$ cat src/rtl/shift_reg_univ.sv
// Universal shift register: hold, shift, rotate, arithmetic shift and parallel load in
// either direction, plus a burst engine that runs exactly burst_len steps per start pulse.
module shift_reg_univ #(
  parameter int                 WIDTH   = 16,
  parameter logic [WIDTH-1:0]   RST_VAL = '0,
  localparam int                CW      = $clog2(WIDTH + 1)
) (
  input  logic             clk,
  input  logic             rstn,
  input  logic             en,
  input  logic [2:0]       mode,
  input  logic             dir,
  input  logic             d,
  input  logic [WIDTH-1:0] par_in,
  input  logic             start,
  input  logic [CW-1:0]    burst_len,
  output logic [WIDTH-1:0] out,
  output logic             so_msb,
  output logic             so_lsb,
  output logic             busy,
  output logic             done
);

  localparam logic [2:0] MODE_HOLD  = 3'b000;
  localparam logic [2:0] MODE_SHIFT = 3'b001;
  localparam logic [2:0] MODE_ROT   = 3'b010;
  localparam logic [2:0] MODE_LOAD  = 3'b011;
  localparam logic [2:0] MODE_ARITH = 3'b100;

  typedef enum logic [1:0] {
    ST_IDLE = 2'd0,
    ST_RUN  = 2'd1,
    ST_DONE = 2'd2
  } state_t;

  state_t           state_q, state_d;
  logic [WIDTH-1:0] out_q, out_d;
  logic [CW-1:0]    count_q, count_d;
  logic [2:0]       bmode_q, bmode_d;
  logic             bdir_q, bdir_d;
  logic             busy_q, busy_d;
  logic             done_q, done_d;
  logic             start_ok;

  // One register step for a given operation; reserved codes fall through to hold.
  function automatic logic [WIDTH-1:0] step(
    input logic [WIDTH-1:0] cur,
    input logic [2:0]       op,
    input logic             right,
    input logic             fill,
    input logic [WIDTH-1:0] load_val
  );
    logic [WIDTH-1:0] nxt;
    nxt = cur;
    case (op)
      MODE_SHIFT: nxt = right ? {fill, cur[WIDTH-1:1]}       : {cur[WIDTH-2:0], fill};
      MODE_ROT:   nxt = right ? {cur[0], cur[WIDTH-1:1]}     : {cur[WIDTH-2:0], cur[WIDTH-1]};
      MODE_ARITH: nxt = right ? {cur[WIDTH-1], cur[WIDTH-1:1]} : {cur[WIDTH-2:0], 1'b0};
      MODE_LOAD:  nxt = load_val;
      default:    nxt = cur;
    endcase
    return nxt;
  endfunction

  // Only the stepping modes can run a burst; load/hold/reserved with start are plain ops.
  assign start_ok = en && start &&
                    ((mode == MODE_SHIFT) || (mode == MODE_ROT) || (mode == MODE_ARITH));

  always_comb begin
    // NOTE: every signal gets a default first so no path leaves it unassigned (no latches).
    state_d = state_q;
    out_d   = out_q;
    count_d = count_q;
    bmode_d = bmode_q;
    bdir_d  = bdir_q;

    unique case (state_q)
      ST_IDLE: begin
        if (start_ok) begin
          bmode_d = mode;
          bdir_d  = dir;
          count_d = burst_len;
          state_d = (burst_len != '0) ? ST_RUN : ST_DONE;
        end else if (en) begin
          out_d = step(out_q, mode, dir, d, par_in);
        end
      end
      ST_RUN: begin
        if (en) begin
          out_d   = step(out_q, bmode_q, bdir_q, d, par_in);
          count_d = count_q - CW'(1);
          if (count_q == CW'(1)) state_d = ST_DONE;
        end
      end
      ST_DONE: state_d = ST_IDLE;
      default: state_d = ST_IDLE;
    endcase

    // Status flags are registered from the next state so they line up with it.
    busy_d = (state_d != ST_IDLE);
    done_d = (state_d == ST_DONE);
  end

  // NOTE: sequential state uses non-blocking assignments so all flops update together.
  always_ff @(posedge clk or negedge rstn) begin
    if (!rstn) begin
      state_q <= ST_IDLE;
      out_q   <= RST_VAL;
      count_q <= '0;
      bmode_q <= MODE_HOLD;
      bdir_q  <= 1'b0;
      busy_q  <= 1'b0;
      done_q  <= 1'b0;
    end else begin
      state_q <= state_d;
      out_q   <= out_d;
      count_q <= count_d;
      bmode_q <= bmode_d;
      bdir_q  <= bdir_d;
      busy_q  <= busy_d;
      done_q  <= done_d;
    end
  end

  assign out    = out_q;
  assign so_msb = out_q[WIDTH-1];
  assign so_lsb = out_q[0];
  assign busy   = busy_q;
  assign done   = done_q;

endmodule

$ cat config.mk
export PLATFORM = asap7
export DESIGN_NAME = shift_reg_univ
export DESIGN_NICKNAME = d
export VERILOG_FILES = /design/src/rtl/shift_reg_univ.sv
export SDC_FILE = /design/constraint.sdc
export NUM_CORES = 1
export LEC_CHECK = 0
export BUFFER_PORTS_ARGS = -buffer_cell BUFx3_ASAP7_75t_R
export CAP_MARGIN = 20
export CELL_PAD_IN_SITES_DETAIL_PLACEMENT = 1
export CELL_PAD_IN_SITES_GLOBAL_PLACEMENT = 2
export CORE_AREA = 1.5 1.5 9.2 15
export CORNER = TC
export CTS_CLUSTER_DIAMETER = 20
export DETAILED_ROUTE_END_ITERATION = 6
export DIE_AREA = 0 0 10.7 16.5
export PLACE_DENSITY = 0.79
export SLEW_MARGIN = 0
export SYNTH_ARGS = -nofsm -noshare
export SYNTH_HDL_FRONTEND = slang
export SYNTH_SLANG_ARGS = --single-unit
$ cat constraint.sdc
# times in ps, capacitances in fF
create_clock -name clk -period 320 [get_ports clk]
set_input_delay 48 -clock clk [delete_from_list [all_inputs] [get_ports clk]]
set_output_delay 48 -clock clk [all_outputs]
set_load 1 [all_outputs]
## Yosys cells after proc, flatten, opt, wreduce, memory -nomap -nowiden

Index checks and enable logic that the tools add are counted.
Widths: inputs -> output; s select.

| storage, ports and cells | value |
|---|---|
| register bits | 29 |
| bits of input ports | 30 |
| output and inout bits | 20 |
| word-level logic and storage cells | 60 |

| operators by class | value |
|---|---|
| add/sub/neg operators | 1 |
| eq/ne operators | 19 |
| multiplexer cells | 20 |
| reduce and logical (&&, ||, !) cells | 12 |

Operator list:

| operator | count |
|---|---|
| $mux 16 | 9 |
| $pmux 16 s4 | 2 |
| $pmux 16 s2 | 1 |
| $eq 3x2->1 const B | 4 |
| $mux 5 | 2 |
| $pmux 5 s2 | 1 |
| $mux 2 | 4 |
| $ne 2x2->1 const B | 4 |
| $reduce_and 8->1 | 1 |
| $eq 3x1->1 const B | 2 |
| $eq 3x3->1 const B | 2 |
| $ne 3x3->1 const B | 2 |
| $reduce_and 6->1 | 1 |
| $eq 5x1->1 const B | 1 |
| $ne 5x1->1 const B | 1 |
| $ne 5x4->1 const B | 1 |
| $reduce_bool 5->1 | 1 |
| $sub 5x1->5 const B | 1 |
| $pmux 2 s2 | 1 |
| $reduce_bool 2->1 | 2 |
| $reduce_and 3->1 | 1 |
| $eq 2x1->1 const B | 1 |
| $eq 2x2->1 const B | 1 |
| $logic_and 1x1->1 | 2 |
| 3 further kinds | 4 |

## Depth between registers and ports, before layout

Gate-level depths: netlist (run 1).

| depth | value |
|---|---|
| word-level depth | 7 |
| depth in mapped cells | 8 |
| depth with buffers taken out | 5 |

## Worst setup path before layout (run 1)

OpenSTA, ideal clock, no wires.

| path | value |
|---|---|
| kind | register to register |
| start point | register bmode_q[0] |
| end point | register out_q[14] (netlist: out[14]) |
| setup time | 18.8 ps |
| data arrival time | 259.6 ps |
| data required time | 301.2 ps |
| slack | 41.6 ps |
| cell stages (with the launch flop) | 7 |
| buffers on the path | 1 |
| clock period less this slack | 278.4 ps |
| cell sequence | DFFASRHQNx1 -> NAND2x1 -> XNOR2x2 -> OAI22x1 -> BUFx6f -> AO21x1 -> OA21x2 |

| between the ends | value |
|---|---|
| word-level cells in the longest chain between the ends | 4 |
| elaborated cells on any way between the ends | 9 |
| those cells by class | eq/ne (5); mux (3); reduce/logical (1) |

Ends and longest elaborated chain:

| item | line | source |
|---|---|---|
| start, declared | 39 | `logic [2:0] bmode_q, bmode_d;` |
| start signal, assigned | 118 | `bmode_q <= bmode_d;` |
| $eq 3x2->1, or another cell as far along | 55 | `case (op)` |
| $pmux 16 s4 | 55 |  |
| $mux 16 | 89 | `if (en) begin` |
| $pmux 16 s2 | 77 | `unique case (state_q)` |
| end signal, assigned | 116 | `out_q <= out_d;` |
| end, declared | 37 | `logic [WIDTH-1:0] out_q, out_d;` |

Several ways; a longest one is shown, not always the timed one. The select of a mux whose other input is x is not followed.
A chain may end at the register's enable or synchronous reset.

## Worst setup path after layout (run 1)

| path | value |
|---|---|
| start point | register bmode_q[0] |
| end point | register out_q[1] (netlist: out[1]) |

The elaborated chain is that of the path after synthesis.

==> impl_metrics.py, run 1 <==
metrics = {
    "clocking": {
        "cts_root_buf": "BUFx4",
        "cts_max_path_buffers": 2,
        "cts_buffers": 3,
        "cts_resized": 0,
        "htree_levels": 1,
        "clock_latency_ps": 57,
        "clk_pin_slew_ps": 30,
        "cts.sinks": 28,
        "cts_tree": "done",
    },
    "power_and_ir_drop": {
        "ir_worst_vdd_v": 0.00448,
        "pwr-share-seq": 0.262,
        "intPower_uw": 542,
        "p_switching_uw": 414,
        "clkPwrFrac": 0.051,
        "p_comb_frac": 0.687,
        "swShare": 0.433,
        "power_density_nw_per_um2": 22300,
        "leakage_uw": 0.0283,
    },
    "place": {
        "place_hpwl_microns": 768,
        "io_buffers": 49,
        "gp_congestion": 0.530,
        "placed_area_sq_um": 42.5,
    },
    "worst_setup_path": {
        "slowest_stage": "DFFASRHQNx1",
        "cp_slowest_stage_delay_ps": 86,
        "end_kind": "register",
        "crit_family": "flip-flops",
        "cp_max_fo": 11,
        "critPathArrivalTime_ps": 330,
        "start_kind": "register",
        "rrSetupSlack_ps": 30,
        "worstPathRequired_ps": 360,
        "r2r-end": "out[1]",
        "path_class": "reg2reg",
        "worstPathCellList": "NAND2x1 > XNOR2x2 > OAI22x1 > BUFx3 > AO21x1 > OA21x2",
        "r2r-start": "bmode_q[0]",
        "cp_num_buf_inv": 1,
        "worstRegToRegCells": 6,
    },
    "timing": {
        "fin_setup_tns_ps": 0,
        "setup_viol": 0,
        "worst_pin_slew_ps": 112,
        "hold_viol_final": 0,
        "drv_slew": 0,
        "holdWs_ps": 8.15,
        "fmax_ghz": 3.45,
        "finalCritPeriodShare": 0.906,
        "fin_worst_skew_ps": 3.90,
        "min_period_ps": 290,
        "rsz0062_at_grt": "no",
        "slew_headroom": 0.649,
    },
    "routing": {
        "vias": 3053,
        "drcViolationCount": 0,
        "vias_per_cell": 6.70,
        "routedWlPerCell_microns": 2.20,
        "m3_length_microns": 562,
        "wl_m2_microns": 341,
        "wl_mm": 1.00,
        "wl_m4_microns": 61,
        "antenna_left": 0,
        "drt_iter0_drc": 108,
        "drtPass1Iterations": 4,
    },
    "yosys": {
        "yosysWarnings": 1,
        "seq_area_frac_synth": 0.298,
        "synth_cell_types": 30,
        "synth_top_area_cell": "DFFASRHQNx1",
        "ys.flop_type": "DFFASRHQNx1",
        "ys_top_cells_by_area": "DFFASRHQNx1, AO21x1, AO221x1, OA211x2, OA21x2",
        "synthArstFlopShare": 1.00,
        "synth_top_area_frac": 0.298,
        "synth-seq-cells": 28,
        "synth.avg_cell_area_sq_um": 0.121,
        "synth_cells": 294,
        "syn_area_sq_um": 35.7,
    },
    "floorplan": {
        "fp.dieW_microns": 10.7,
        "dieArea_sq_um": 177,
        "design.core.area_sq_um": 101,
        "initial_core_util": 0.352,
        "fp.dieH_microns": 16.5,
        "io_pins": 50,
        "rows": 49,
    },
    "global_route": {
        "grt_max_degree": 29,
        "grt_pass1_vias": 2995,
        "grt_pass1_wl_mm": 1.56,
        "grt_usage": 0.0710,
        "grt-ovfl-total": 0,
    },
    "run_status": {
        "outcome": "finished clean",
    },
    "final_layout": {
        "layout.filler_cells": 713,
        "num_antenna_cells": 0,
        "nets": 390,
        "area_delta_synth_final_pct": 20.4,
        "mostFrequentLayoutCell": "BUFx3",
        "drive_gt1_frac": 0.310,
        "final_area_sq_um": 42.9,
        "layout_common_cells": "BUFx3, AO21x1, INVx1",
    },
    "worst_hold_path": {
        "hp-class": "in2async",
    },
    "flow_run": {
        "drv_cap": 0,
    },
}
[layer usage]
layer | GRT usage | part of all wire
M4 | 0.0135 | 0.061
M7 | 0 | 0
M6 | 0 | 0
M5 | 0.0225 | 0.039
M3 | 0.168 | 0.56
M2 | 0.135 | 0.34
[power groups by stage]
stage | clock network (uW) | logic (uW) | registers, uW
2_1_floorplan | 0 | 549 | 236
3_3_place_gp | 0 | 653 | 253
3_5_place_dp | 0 | 658 | 254
4_1_cts | 50.5 | 660 | 250
5_1_grt | 53.4 | 689 | 255
6_report | 49.2 | 657 | 250
[cell usage after synthesis, types with 3 or more instances]
master       number
OR3x1             5
OAI21x1          11
INVx1            35
OA211x2          18
OA21x2           19
AND2x2            7
AO32x1            5
BUFx2            19
NAND2x1          22
AOI21x1           3
AND3x1           20
AO21x1           42
OAI22x1           3
NOR2x1           16
OR5x1             4
AO221x1          15
DFFASRHQNx1      28
BUFx6f            6
[logic make-up (layout without fill, tap and decap cells)]
group                     count (synthesis)  count (layout)  synth area share
other                                     1              28           0.00123
DFF                                      28              28             0.298
and+or+nand+nor                          82              82             0.212
xor gates and xnor gates                  2               2           0.00940
buffers and inverters                    61              98             0.110
AOI/OAI and AO/OA                       120             120             0.370
[how the worst max path moves through the flow]
stage,start,endpoint,slack [ps],depth (start not counted)
floorplan,bmode_q[0],out[14],42,6
global placement,mode[0],count_q[0],35,6
global route,bmode_q[0],out[2],25,6
finish,bmode_q[0],out[1],30,6
CTS,bmode_q[0],out[4],32,6
detailed placement,mode[0],count_q[0],32,6
[registers in the layout, indices dropped and copies added (netlist names)]
name	flops
out	16
count_q	5
bmode_q	3
bdir_q	1
busy	1
done	1
state_q	1
[area by class of cell]
cell class | count | area, sq um | share of cell area
Sequential cell | 28 | 10.6 | 0.247
Multi-Input combinational cell | 204 | 21.1 | 0.492
Tie cell | 28 | 1.22 | 0.0285
Clock buffer | 3 | 0.306 | 0.00713
Timing Repair Buffer | 60 | 5.29 | 0.123
Inverter | 35 | 1.53 | 0.0357
Tap cell | 98 | 2.86 | 0.0666
[per-stage QoR]
| stage | setup WS, ps | utilization | power [uW] | cells |
|---|---|---|---|---|
| final | 30.1 | 0.423 | 956 | 456 |
| after global routing | 25.5 | 0.423 | 997 | 456 |
| after floorplan | 41.6 | - | 786 | 321 |
| after CTS | 31.9 | 0.423 | 960 | 456 |
| after detailed placement | 31.8 | 0.419 | 912 | 452 |
| after global placement | 34.5 | 0.419 | 906 | 452 |
[timing repair]
action                                 in CTS  in global routing
setup buffers                               0                  0
endpoints found under the hold margin      12                  0
hold buffers                                1                  0
(Power assumes the default switching activity.)
==> run 2, diff against run 1 <==
==> constraint.sdc (replaced) <==
# times in ps, capacitances in fF
create_clock -name clk -period 320 [get_ports clk]
set_input_delay 32 -clock clk [delete_from_list [all_inputs] [get_ports clk]]
set_output_delay 32 -clock clk [all_outputs]
set_load 1 [all_outputs]
==> run 2 against run 1 <==
Clock skew fell by 0.37 ps. Fmax rose by 0.65%. Worst hold slack got worse by 6.7 ps. Setup slack improved by 1.9 ps. Non-clock buffer count up 4. Sequential cell count is the same. Routed wire length increased by 0.70%. Via count increased by 1.0%. Count of clock-buffer cells in the layout increased by 1.
==> impl_metrics.py, run 2 (synthesis results as in run 1) <==
metrics = {
    "routing": {
        "vias": 3085,
        "vias_per_cell": 6.69,
        "wl_mm": 1.01,
        "drt_iter0_drc": 76,
        "antenna_left": 0,
        "routedWlPerCell_microns": 2.19,
        "drcViolationCount": 0,
        "drtPass1Iterations": 4,
    },
    "place": {
        "place_hpwl_microns": 762,
        "placed_area_sq_um": 42.5,
        "gp_congestion": 0.549,
        "dp_slack_ps": 35.1,
        "place_inst": 452,
        "io_buffers": 49,
    },
    "timing": {
        "worst_pin_slew_ps": 128,
        "fin_setup_tns_ps": 0,
        "setup_viol": 0,
        "rsz0062_at_grt": "no",
        "hold_viol_final": 0,
        "timing.final.ws_setup_ps": 32.0,
        "min_period_ps": 288,
        "holdWs_ps": 1.44,
        "finalCritPeriodShare": 0.900,
        "fmax_ghz": 3.47,
        "drv_slew": 0,
        "slew_headroom": 0.599,
        "fin_worst_skew_ps": 3.53,
    },
    "worst_setup_path": {
        "path_class": "reg2reg",
        "cp_max_fo": 12,
        "worstRegToRegCells": 6,
        "start_kind": "register",
        "worstPathRequired_ps": 363,
        "end_kind": "register",
        "critPathArrivalTime_ps": 331,
    },
    "floorplan": {
        "io_pins": 50,
        "fp.dieH_microns": 16.5,
        "rows": 49,
        "dieArea_sq_um": 177,
        "design.core.area_sq_um": 101,
        "initial_core_util": 0.352,
        "fp.dieW_microns": 10.7,
    },
    "final_layout": {
        "final_area_sq_um": 43.3,
        "nets": 394,
        "regArea_sq_um": 10.6,
        "area_delta_synth_final_pct": 21.5,
        "layout.filler_cells": 710,
        "drive_gt1_frac": 0.320,
        "num_antenna_cells": 0,
        "largest_reg_flops": 16,
        "mostFrequentLayoutCell": "BUFx3",
        "multiInputGateArea_sq_um": 21.1,
        "fin_cells": 461,
        "layout_common_cells": "BUFx3, AO21x1, INVx1",
    },
    "power_and_ir_drop": {
        "ir_worst_vdd_v": 0.00432,
        "power_density_nw_per_um2": 22300,
        "leakage_uw": 0.0287,
    },
    "worst_hold_path": {
        "holdPathStages": 3,
        "hp-class": "in2reg",
    },
    "clocking": {
        "clock_latency_ps": 57,
        "cts_resized": 0,
        "cts_buffers": 3,
        "cts_setup_buffers": 0,
        "cts_tree": "done",
        "cts_root_buf": "BUFx4",
        "cts_hold_buf": 5,
        "htree_levels": 1,
        "clk_pin_slew_ps": 31,
        "cts_max_path_buffers": 2,
        "cts.sinks": 28,
    },
    "global_route": {
        "grt_max_degree": 29,
        "grt_pass1_vias": 3003,
        "grt_usage": 0.0716,
        "grt_pass1_wl_mm": 1.60,
        "grt-ovfl-total": 0,
    },
    "flow_run": {
        "drv_cap": 0,
    },
    "run_status": {
        "outcome": "finished clean",
    },
}
-- run 2: cell count changes in the layout (fill, tap and decap cells not counted), sizes merged --
cell	previous run	this run
BUF	63	68
-- run 2: power by group --
group	switching (uW)	total, uW	internal (uW)	leakage [uW]
Sequential	66.2	249	183	0.00514
Combinational	315	658	342	0.0230
Clock	33.3	61.0	27.6	0.000597
Total	415	967	552	0.0287
-- run 2: worst paths after layout --
| kind | start | to | slack [ps] |
|---|---|---|---|
| hold reg to reg | count_q[3] | count_q[3] | 69 |
| hold / removal | burst_len[4] | done | 1 |
| setup reg to reg | bmode_q[0] | out[1] | 32 |
| max in group asynchronous | rstn | out[3] | 270 |
| setup / recovery | bmode_q[0] | out[1] | 32 |
| min in group asynchronous | rstn | busy | 22 |
-- run 2: layout make-up --
class                      count  share of cell area
timing repair buffer          64               0.128
tap                           98              0.0659
tie                           28              0.0283
inverter                      35              0.0353
multi-input combinational    204               0.487
sequential                    28               0.245
clock buffer                   4              0.0111
-- run 2: metrics by stage --
stage | total power [uW] | util
finish | 967 | 0.427
global route | 1010 | 0.427
CTS | 973 | 0.427
detailed placement | 911 | 0.419
global placement | 905 | 0.419
floorplan | 786 | -
-- run 2: layer usage --
layer / GRT usage / wire [microns] / share of wire
M2: 0.137 / 347 / 0.34
M3: 0.171 / 576 / 0.57
M4: 0.0137 / 55 / 0.054
M5: 0.0190 / 32 / 0.032
M6: 0 / 0 / 0
M7: 0 / 0 / 0
-- run 2: critical path, cell delays in order (launching register included) --
cell	delay, ps
DFFASRHQNx1	85
NAND2x1	37
XNOR2x2	41
OAI22x1	24
BUFx3	37
AO21x1	24
OA21x2	22
==> run 3, diff against run 2 <==
- CORE_AREA: 1.5 1.5 9.2 15 -> 1 1 8.7 14.5
- DIE_AREA: 0 0 10.7 16.5 -> 0 0 9.7 15.5
==> run 3 against run 2 <==
Core utilization shrank 0.19 points. Cell area fell by 0.44%. Worst hold slack improved by 1.7 ps. Total power down 1.4%. Final cell count fell by 0.22%. Largest cell class unchanged. Count of clock-buffer cells in the layout is 1 lower. Largest power group unchanged. First-iteration DRC count grew 33%. Setup slack improved by 1.7 ps. Fmax is 0.60% higher. Combinational power is 0.9% lower. Sequential power about the same.
==> impl_metrics.py, run 3 (synthesis results as in run 1) <==
metrics = {
    "clocking": {
        "clk_pin_slew_ps": 29,
        "htree_levels": 1,
        "cts_hold_buf": 6,
        "cts_root_buf": "BUFx4",
        "cts_max_path_buffers": 2,
        "cts.sinks": 28,
        "cts_tree": "done",
        "clock_latency_ps": 56,
        "cts_resized": 0,
        "cts_buffers": 3,
        "cts_setup_buffers": 0,
    },
    "final_layout": {
        "mostFrequentLayoutCell": "BUFx3",
        "num_antenna_cells": 0,
        "layout_common_cells": "BUFx3, AO21x1, INVx1",
        "area_delta_synth_final_pct": 21.0,
        "drive_gt1_frac": 0.318,
        "largest_reg_flops": 16,
        "nets": 394,
    },
    "worst_setup_path": {
        "worstRegToRegCells": 6,
        "critPathArrivalTime_ps": 328,
        "start_kind": "register",
        "path_class": "reg2reg",
        "worstPathRequired_ps": 362,
        "cp_max_fo": 11,
        "end_kind": "register",
        "setup.worst_path.start": "bmode_q[0]",
        "rrSetupSlack_ps": 34,
        "r2r-start": "bmode_q[0]",
    },
    "timing": {
        "worst_pin_slew_ps": 135,
        "finalCritPeriodShare": 0.895,
        "holdWs_ps": 3.15,
        "slew_headroom": 0.577,
        "setup_viol": 0,
        "fin_setup_tns_ps": 0,
        "fmax_ghz": 3.49,
        "min_period_ps": 286,
        "rsz0062_at_grt": "no",
        "hold_viol_final": 0,
        "drv_slew": 0,
        "fin_worst_skew_ps": 3.08,
    },
    "run_status": {
        "outcome": "finished clean",
    },
    "floorplan": {
        "dieArea_sq_um": 150,
        "fp.dieW_microns": 9.70,
        "design.core.area_sq_um": 101,
        "initial_core_util": 0.352,
        "fp.dieH_microns": 15.5,
        "io_pins": 50,
        "rows": 49,
    },
    "global_route": {
        "grt_usage": 0.0823,
        "grt_max_degree": 28,
        "grt_pass1_vias": 3053,
        "grt_pass1_wl_mm": 1.58,
        "grt-ovfl-total": 0,
    },
    "routing": {
        "routedWlPerCell_microns": 2.20,
        "drtPass1Iterations": 4,
        "antenna_left": 0,
        "drt_iter0_drc": 101,
        "wl_mm": 1.01,
        "drcViolationCount": 0,
        "vias": 3127,
        "vias_per_cell": 6.80,
    },
    "power_and_ir_drop": {
        "swShare": 0.434,
        "p_switching_uw": 414,
        "ir_worst_vdd_v": 0.00382,
        "p_comb_frac": 0.684,
        "intPower_uw": 540,
        "leakage_uw": 0.0284,
        "pwr-share-seq": 0.264,
        "clkPwrFrac": 0.052,
        "power_density_nw_per_um2": 22100,
    },
    "worst_hold_path": {
        "holdPathStages": 2,
        "hp-class": "in2reg",
        "hp-start": "mode[2]",
    },
    "place": {
        "place_hpwl_microns": 738,
        "io_buffers": 49,
        "gp_congestion": 0.547,
    },
    "flow_run": {
        "drv_cap": 0,
    },
}
==> run 3: critical path, cell delays in order, from the launching register on <==
cell         delay (ps)
DFFASRHQNx1          86
NAND2x1              37
XNOR2x2              41
OAI22x1              24
BUFx3                35
AO21x1               24
OA21x2               21
==> run 3: worst paths after layout <==
kind	to
max	out[2]
min	bmode_q[2]
max reg2reg	out[2]
min reg2reg	count_q[3]
max in group asynchronous	out[1]
min in group asynchronous	out[4]
==> run 3: cell type report <==
cell class | count | area, sq um
clock buffers | 3 | 0.306
multi-input cells | 204 | 21.1
flip-flops and latches | 28 | 10.6
well taps | 98 | 2.86
repair buffers | 64 | 5.51
fillers | 727 | 58.3
tie cells | 28 | 1.22
inverters | 35 | 1.53
==> run 3: power groups by stage <==
stage / combinational (uW) / sequential (uW) / clock, uW
floorplan: 549 / 236 / 0
global placement: 647 / 254 / 0
finish: 652 / 252 / 49.7
global route: 683 / 256 / 53.7
detailed placement: 650 / 256 / 0
CTS: 654 / 252 / 51.6
==> run 3: routing by layer <==
metal  vias up  share of wire  GRT usage  wire length, microns
M7           -              0          0                     0
M1        1158              -          -                     -
M5           0          0.029     0.0236                    29
M6           0              0          0                     0
M3         144           0.57      0.199                   577
M2        1797           0.35      0.157                   351
M4          28          0.051     0.0124                    52
==> run 3: stage by stage <==
stage,utilization,cells,worst slack [ps],power (uW),area (sq um)
2_1_floorplan,-,321,41.6,786,36.8
3_3_place_gp,0.418,451,40.0,901,42.4
3_5_place_dp,0.418,451,38.6,906,42.4
4_1_cts,0.425,460,35.0,957,43.1
5_1_grt,0.425,460,24.0,993,43.1
6_report,0.425,460,33.7,954,43.1
